$ cat config.mk
export PLATFORM = asap7
export DESIGN_NAME = aes_pipe_scheduler
export DESIGN_NICKNAME = d
export VERILOG_FILES = /design/src/rtl/aes_pipe_scheduler.sv
export SDC_FILE = /design/constraint.sdc
export NUM_CORES = 2
export LEC_CHECK = 0
export BUFFER_PORTS_ARGS = -buffer_cell BUFx4_ASAP7_75t_R
export CELL_PAD_IN_SITES_DETAIL_PLACEMENT = 2
export CELL_PAD_IN_SITES_GLOBAL_PLACEMENT = 2
export CORE_MARGIN = 3
export CORE_UTILIZATION = 40
export CORNER = WC
export DETAILED_ROUTE_END_ITERATION = 12
export PLACE_DENSITY_LB_ADDON = 0.1
export SLEW_MARGIN = 20
export SYNTH_ARGS = -nofsm -noshare
export SYNTH_HDL_FRONTEND = slang
export SYNTH_SLANG_ARGS = --single-unit
$ cat constraint.sdc
# times in ps, capacitances in fF
create_clock -name clock -period 820 [get_ports clock]
set_input_delay 82 -clock clock [delete_from_list [all_inputs] [get_ports clock]]
set_output_delay 82 -clock clock [all_outputs]
set_load 3 [all_outputs]
$ cat src/rtl/aes_pipe_scheduler.sv
// Front-end scheduler for a fully pipelined, stall-free AES core.
// Two valid/ready requesters are round-robin arbitrated onto the core input.
// A {valid,id} shift register mirrors the core pipeline. Results land in an
// output FIFO. Issue is credit-limited so the FIFO can never overflow.
module aes_pipe_scheduler #(
    parameter int LATENCY    = 10,
    parameter int FIFO_DEPTH = 16
) (
    input  logic                         clock,
    input  logic                         reset,
    input  logic                         req0_valid,
    output logic                         req0_ready,
    input  logic [127:0]                 req0_data,
    input  logic [127:0]                 req0_key,
    input  logic                         req1_valid,
    output logic                         req1_ready,
    input  logic [127:0]                 req1_data,
    input  logic [127:0]                 req1_key,
    output logic [127:0]                 aes_in,
    output logic [127:0]                 aes_key,
    input  logic [127:0]                 aes_out,
    output logic                         rsp_valid,
    input  logic                         rsp_ready,
    output logic [127:0]                 rsp_data,
    output logic                         rsp_id,
    output logic [$clog2(FIFO_DEPTH):0]  inflight
);
    localparam int AW = $clog2(FIFO_DEPTH);

    logic                grant0, grant1, issue, can_issue;
    logic                push, pop, fifo_full;
    logic                prefer1_q, prefer1_d;
    logic [LATENCY-1:0]  trk_valid_q, trk_valid_d;
    logic [LATENCY-1:0]  trk_id_q, trk_id_d;
    logic [AW:0]         wr_ptr_q, wr_ptr_d;
    logic [AW:0]         rd_ptr_q, rd_ptr_d;
    logic [AW:0]         inflight_q, inflight_d;
    logic                rsp_valid_q, rsp_valid_d;
    logic [128:0]        rsp_word_q;
    logic [128:0]        fifo_mem [FIFO_DEPTH];

    // Arbitration and issue mux: grant only with a free credit, alternate on contention.
    // The async reset input also gates grants so ready stays low while reset is held.
    always_comb begin
        grant0    = 1'b0;
        grant1    = 1'b0;
        aes_in    = '0;
        aes_key   = '0;
        can_issue = (inflight_q < (AW+1)'(FIFO_DEPTH));
        if (reset && can_issue) begin
            if (req0_valid && req1_valid) begin
                grant1 = prefer1_q;
                grant0 = !prefer1_q;
            end else begin
                grant0 = req0_valid;
                grant1 = req1_valid;
            end
        end
        issue = grant0 || grant1;
        if (grant0) begin
            aes_in  = req0_data;
            aes_key = req0_key;
        end else if (grant1) begin
            aes_in  = req1_data;
            aes_key = req1_key;
        end
        // After granting 0, requester 1 is preferred next time, and vice versa
        prefer1_d = issue ? grant0 : prefer1_q;
    end

    // Tracker shift, FIFO pointer and credit bookkeeping.
    always_comb begin
        trk_valid_d = {trk_valid_q[LATENCY-2:0], issue};
        trk_id_d    = {trk_id_q[LATENCY-2:0], grant1};
        push        = trk_valid_q[LATENCY-1];
        pop         = rsp_valid_q && rsp_ready;
        fifo_full   = (wr_ptr_q[AW] != rd_ptr_q[AW]) &&
                      (wr_ptr_q[AW-1:0] == rd_ptr_q[AW-1:0]);
        wr_ptr_d    = wr_ptr_q + (AW+1)'(push);
        rd_ptr_d    = rd_ptr_q + (AW+1)'(pop);
        // The next head is presentable unless it is the entry being written on this
        // very edge; in that case it appears one cycle later (no write-through bypass).
        rsp_valid_d = (wr_ptr_d != rd_ptr_d) && !(push && (rd_ptr_d == wr_ptr_q));
        inflight_d  = inflight_q + (AW+1)'(issue) - (AW+1)'(pop);
    end

    // Control state and registered response head; cleared asynchronously.
    always_ff @(posedge clock or negedge reset) begin
        if (!reset) begin
            prefer1_q   <= 1'b0;
            trk_valid_q <= '0;
            trk_id_q    <= '0;
            wr_ptr_q    <= '0;
            rd_ptr_q    <= '0;
            inflight_q  <= '0;
            rsp_valid_q <= 1'b0;
            rsp_word_q  <= '0;
        end else begin
            prefer1_q   <= prefer1_d;
            trk_valid_q <= trk_valid_d;
            trk_id_q    <= trk_id_d;
            wr_ptr_q    <= wr_ptr_d;
            rd_ptr_q    <= rd_ptr_d;
            inflight_q  <= inflight_d;
            rsp_valid_q <= rsp_valid_d;
            if (rsp_valid_d) begin
                rsp_word_q <= fifo_mem[rd_ptr_d[AW-1:0]];
            end
        end
    end

    // FIFO storage write: core result tagged with its source id.
    always_ff @(posedge clock) begin
        if (push) begin
            fifo_mem[wr_ptr_q[AW-1:0]] <= {trk_id_q[LATENCY-1], aes_out};
        end
    end

    // Credit admission must make a push into a full FIFO without a pop impossible.
    no_overflow: assert property (@(posedge clock) disable iff (!reset)
                                  !(push && fifo_full && !pop));

    assign req0_ready = grant0;
    assign req1_ready = grant1;
    assign rsp_valid  = rsp_valid_q;
    assign rsp_data   = rsp_word_q[127:0];
    assign rsp_id     = rsp_word_q[128];
    assign inflight   = inflight_q;

endmodule

[After elaboration in Yosys (flattened, before gate mapping)]
Memory sizes are Yosys's and may differ from the RTL's. A register that Yosys moved wholly into a read port is not among the register bits.
Cells that the tools add are included.
Storage, ports and cells
  memories kept: 1
  output and inout port bits: 393
  register bits: 37
  bits in writable memories: 2064
Cells by class
  reductions and logical operators: 9
  equality and inequality tests: 2
  $add $sub $neg: 4
  order comparisons: 1
  mux-type cells: 10
Memory list
  fifo_mem: depth 16, bits a word 129, rd ports 1, clocked after memory_dff 1, write ports 1, RTL line 40  | logic [128:0] fifo_mem [FIFO_DEPTH];
Operators by type and width (number)
  $mux 128: 4
  $add 5x1->5: 3
  $mux 1: 6
  $eq 5x5->1: 1
  $logic_and 1x1->1: 5
  $lt 5x5->1 const B: 1
  $ne 5x5->1: 1
  $sub 5x1->5: 1
  $logic_not 1->1: 3
  $logic_or 1x1->1: 1

[Longest topological paths before layout]
  depth after elaboration: 6
  mapped depth: 14

[Worst setup path before layout]
Ideal clock, no wire load.
  path type: register to register
  start point: register rsp_valid_q (netlist: rsp_valid)
  end point: register inflight_q[4] (netlist: inflight[4])
  library setup time: 34.5 ps
  required time: 785.5 ps
  stages on the path, launching flop included: 14
  period minus slack after synthesis: 649.5 ps
  path buffers: 4
  arrival time: 615.1 ps
  slack: 170.5 ps
  cell sequence: DFFASRHQNx1 BUFx6f INVx4 AND2x2 BUFx2 BUFx2 BUFx2 XNOR2x2 OR2x2 FAx1 INVx1 OR4x1 AND2x2 XNOR2x2
On the way
  word-level cells in the longest chain between the ends: 2
RTL lines
  start, declared: RTL line 38  | logic rsp_valid_q, rsp_valid_d;
  start signal, assigned: RTL line 105  | rsp_valid_q <= rsp_valid_d;
  $logic_and 1x1->1: RTL line 76  | pop = rsp_valid_q && rsp_ready;
  $sub 5x1->5: RTL line 84  | inflight_d = inflight_q + (AW+1)'(issue) - (AW+1)'(pop);
  net inflight_d[4]: RTL line 37  | logic [AW:0] inflight_q, inflight_d;
  end signal, assigned: RTL line 104  | inflight_q <= inflight_d;
  end, declared: RTL line 37
The timed path passes the listed nets, and every way through them passes these cells.
A chain may end at the register's enable or synchronous reset.

[Worst setup path in the final report]
  start point: register rd_ptr_q[0]
  end point: register rsp_word_q[59], read port of fifo_mem
On the way
  word-level cells in the longest chain between the ends: 5
  elaborated cells between the ends (all ways): 6
  those cells by class: add/sub (1); eq/ne (2); reduce/logical (3)
RTL lines
  start, declared: RTL line 36  | logic [AW:0] rd_ptr_q, rd_ptr_d;
  start signal, assigned: RTL line 103  | rd_ptr_q <= rd_ptr_d;
  $add 5x1->5 *: RTL line 80  | rd_ptr_d = rd_ptr_q + (AW+1)'(pop);
  $eq 5x5->1: RTL line 83  | rsp_valid_d = (wr_ptr_d != rd_ptr_d) && !(push && (rd_ptr_d == wr_ptr_q));
  $logic_and 1x1->1: RTL line 83
  $logic_not 1->1: RTL line 83
  $logic_and 1x1->1: RTL line 83
  end, declared: RTL line 39  | logic [128:0] rsp_word_q;
Every way passes the cells marked *; elsewhere a longest branch is shown, timed or not.

==> results <==
- The die covers between 0.004 and 0.005 mm².
- The initial utilization of the core area, before any placement, comes to roughly two fifths.
- The worst setup path is captured at a flip-flop.
- The aggregate global-route resource usage is roughly 14%.
- After clock tree synthesis, the clock-pin slew on the worst setup and hold paths is about 22 ps.
- The number of cells produced by synthesis is 12910.
- For the worst-skew pair, the clock arrives at the later sink with an insertion delay of ~170 ps.
- The number of global-route vias before repair is 122400.
- The proportion of synthesized flip-flops having asynchronous set or reset is 7.444%.
- After synthesis, the cell types taking the most area are DFFHQNx1_ASAP7_75t_R (36%), AO21x1_ASAP7_75t_R (13%), NOR2x1_ASAP7_75t_R (11%).
- The min-delay analysis places its worst path in the category input pin to flip-flop.
- The category of cells accounting for the largest share of critical-path delay is buffers and inverters.
- Between clock sinks in the finished design, the worst skew comes to around 15 ps.
- The number of register bits inferred by synthesis is 2230.
- The clock sink count is ~2200.
- The layout-stage area growth over the synthesis result is 10.98%.
- The layout net count is 14180.
- After detailed routing, the M3 layer carries 28.52 mm of wire.
- The synthesized netlist contains 43 unique library cells.
- In this run the horizontal extent of the chip is roughly 70 µm.
- The initial detailed-routing violation count is just under 3000.
- For this design the top-level I/O count stands at 1038.
- The remaining max-slew budget at the tightest pin is ~18%.
- The total core area is about 0.0042 mm².
- The flow ran to the end, and the final reports show no timing, DRC or antenna violations.
- Among all cell types in the netlist, the one instantiated most often is AO21x1_ASAP7_75t_R.
- The aggregate global routing overflow is 0.
- Dividing the detail-routed wire length by the instance count gives about 4.2 µm.
- The worst path in the final design needs a cycle of slightly below 800 ps, including I/O delays and setup.
- The dominant register cell in the synthesized netlist is DFFHQNx1_ASAP7_75t_R.
- The clock tree from TritonCTS is built.
- The largest individual stage delay along the critical path comes from the cell DFFASRHQNx1_ASAP7_75t_R.
- In the final routing, the length of wire on M2 measures between 20 and 25 mm.
- The transition time of the tightest slew-check pin is 264.0 ps.
- After synthesis, flip-flops and latches occupy 39.71% of the total area.
- The total wire length is 60.75 mm.
- Dividing the synthesized area by the synthesized cell count gives ~0.13 µm².
- The final weighted congestion in routability-driven placement is about 0.64.
- The buffering stage count on the worst path with inverters included is 5.
- The data arrival time at the worst-slack endpoint is 937 ps.
- Summed over all cells, the static leakage comes to 23640 nW.
- The count of antenna-violating nets left after detailed routing is 0.
- The worst setup path is launched from a flip-flop.
- The library cell used as clock root buffer is BUFx16f_ASAP7_75t_R.
- The clock passes through at most 4 buffers.
- Entering global routing, the biggest net connects ~110 pins.
- The top cell type by area accounts for around 36% of the synthesized area.
- The setup TNS is 0 ps.
- The total via count after detailed routing is ~130k.
- The final max-slew violation count is 0.
- In the final layout, the share of cells above drive strength 1 is 20.30%.
- After detailed routing, the number of remaining DRC violations is 0.
- The floorplan has about 240 rows.
- After synthesis, the most frequently instantiated cells are AO21x1_ASAP7_75t_R (2442), DFFHQNx1_ASAP7_75t_R (2064), NOR2x1_ASAP7_75t_R (2062), BUFx2_ASAP7_75t_R (1428), AND3x1_ASAP7_75t_R (1170).
- The via count normalized by instance count is roughly 9.3.
- The first detailed-routing pass ran for 6 iterations.
- The critical path goes through BUFx6f -> NOR2x2 -> AND3x1 -> OR2x6 -> INVx11 -> BUFx24 -> BUFx12f -> BUFx2 -> AOI211x1 -> OA33x2 -> OA211x2 -> OA21x2.
- The H-tree generated during clock tree synthesis spans 4 levels.
- After legalization and detailed placement, the total HPWL measured 39.20 mm.
- Setup violations remaining at the end of the flow were counted as 0.
- The leading area contributor after synthesis is DFFHQNx1_ASAP7_75t_R.
- The floorplan step set the die height to 70.69 µm.
- In this design, the stage delay of the slowest critical-path cell is around 95 ps.
- The power density over cell area is ~8100 mW/mm².
- Setup repair after global routing left no endpoint under its margin.
- The achievable clock frequency is 1276 MHz.
- In this run, CTS created clock tree buffers numbering 142.
- The worst-case IR drop observed on VDD is 4.311 mV.
- Max-cap violations in this run came to 0.
- The number of warnings reported in the yosys synthesis log is 1.
- Overall power consumption after layout is estimated at 0.01502 W.
- The final-report hold violation count is 0.
- The repair_antennas step left the layout with diodes totalling 0.
- The maximum fanout along the worst path is 47.
- The setup path with the least slack is of type flip-flop to flip-flop.
- The part of the cycle the worst path needs is 95.55%.
- The wire length of the first global-routing pass is ~85 mm.
- The count of buffers from port buffering is 1037.
- The critical path required time is approximately 970 ps.
- In this run the cell area of the synthesized design comes to 0.001674 mm².
- Summed over all nets, wire length on M4 after detailed routing comes to about 6 mm.
worst min-delay path: cells and delay by family:
family / cells / cell delay, ps
buffers and inverters: 1 / 35
and+or+nand+nor: 2 / 86
metal layers:
layer / vias to the layer above / track usage (%) / share of wire, %
M6: 12 / 0.1408 / 0.11
M1: 46820 / - / -
M5: 30 / 3.295 / 3.9
M4: 1287 / 4.097 / 9.7
M3: 7642 / 27.48 / 47
M7: - / 0 / 0
M2: 77850 / 32.07 / 39
logic make-up (layout without fill, tap and decap cells):
| kind of cell | after synthesis | in the layout | share of synthesized area, % |
|---|---|---|---|
| AO/OA/AOI/OAI | 3889 | 3890 | 24.98 |
| AND/OR/NAND/NOR | 4968 | 4968 | 27.57 |
| flip-flops | 2230 | 2230 | 39.71 |
| buffers and inverters | 1803 | 2362 | 7.530 |
| other | 1 | 166 | 0.002613 |
| XOR/XNOR | 20 | 20 | 0.1942 |
| adder cells (fa/ha/maj) | 1 | 1 | 0.01219 |
final cells by class:
type / instances / area, µm²
inverter: 313 / 14.04
clock inverter: 23 / 2.260
multi-input combinational: 8879 / 883.4
fill: 24790 / 2296
tie: 166 / 7.261
clock buffer: 227 / 76.27
tap: 716 / 20.88
timing repair buffer: 1799 / 189.0
sequential: 2230 / 664.8
final timing paths:
check | slack [ps] | to | depth (start not counted) | start
hold / removal | 17 | trk_valid_q[0]$_DFF_PN0_ | 3 | req1_valid
setup / recovery | 36 | rsp_word_q[59]$_DFFE_PN0P_ | 12 | rd_ptr_q[0]$_DFF_PN0_
max in group asynchronous | 541 | rsp_word_q[88]$_DFFE_PN0P_ | 6 | reset
min in group asynchronous | 36 | rsp_word_q[27]$_DFFE_PN0P_ | 5 | reset
hold reg to reg | 60 | trk_id_q[3]$_DFF_PN0_ | 1 | trk_id_q[2]$_DFF_PN0_
setup reg to reg | 36 | rsp_word_q[59]$_DFFE_PN0P_ | 12 | rd_ptr_q[0]$_DFF_PN0_
flip-flops by register name (all words and copies together), names as in the netlist:
| signal | count |
|---|---|
| fifo_mem | 2064 |
| rsp_word_q | 129 |
| trk_id_q | 10 |
| trk_valid_q | 10 |
| inflight | 5 |
| rd_ptr_q | 5 |
| wr_ptr_q | 5 |
| prefer1_q | 1 |
| rsp_valid | 1 |
what timing repair did:
action	CTS	global route
resized for setup	0	4
hold endpoints to repair	2174	0
setup buffers	0	3
hold buffers	261	0
setup endpoints to repair	0	16
cell usage in the layout (no fill, tap or decap), types with 129 or more instances in the layout:
cell type	instances
OR5x1_ASAP7_75t_R	390
DFFHQNx1_ASAP7_75t_R	2064
OA21x2_ASAP7_75t_R	147
AO21x1_ASAP7_75t_R	2440
DFFASRHQNx1_ASAP7_75t_R	166
OA33x2_ASAP7_75t_R	129
AO22x1_ASAP7_75t_R	257
AND4x1_ASAP7_75t_R	263
BUFx4_ASAP7_75t_R	1036
NAND2x1_ASAP7_75t_R	280
AND3x1_ASAP7_75t_R	1169
NOR2x1_ASAP7_75t_R	2062
OR4x1_ASAP7_75t_R	132
TIEHIx1_ASAP7_75t_R	166
AOI211x1_ASAP7_75t_R	513
BUFx24_ASAP7_75t_R	142
BUFx6f_ASAP7_75t_R	129
BUFx2_ASAP7_75t_R	431
OR2x2_ASAP7_75t_R	135
AOI21x1_ASAP7_75t_R	260
OA211x2_ASAP7_75t_R	135
INVx1_ASAP7_75t_R	308
OR3x1_ASAP7_75t_R	261
AND2x2_ASAP7_75t_R	137
metrics by stage:
| stage | util (%) | cells | cell area (µm²) | hold slack (ps) | setup WS (ps) |
|---|---|---|---|---|---|
| floorplan | - | 13080 | 1681 | 53.75 | 170.5 |
| global placement | 41.93 | 13770 | 1742 | 67.40 | 32.40 |
| detailed placement | 41.96 | 13780 | 1743 | 68.60 | 22.23 |
| CTS | 44.31 | 14290 | 1840 | 3.432 | 9.817 |
| global route | 44.73 | 14350 | 1858 | 11.40 | 6.502 |
| finish | 44.73 | 14350 | 1858 | 17.31 | 36.49 |
report_power, final:
| part | switching, W | internal, W | total (W) |
|---|---|---|---|
| sequential | 0.000710 | 0.00420 | 0.00491 |
| combinational | 0.00398 | 0.00351 | 0.00751 |
| clock | 0.000964 | 0.00164 | 0.00260 |
No activity file was read; power rests on OpenSTA's default activity.
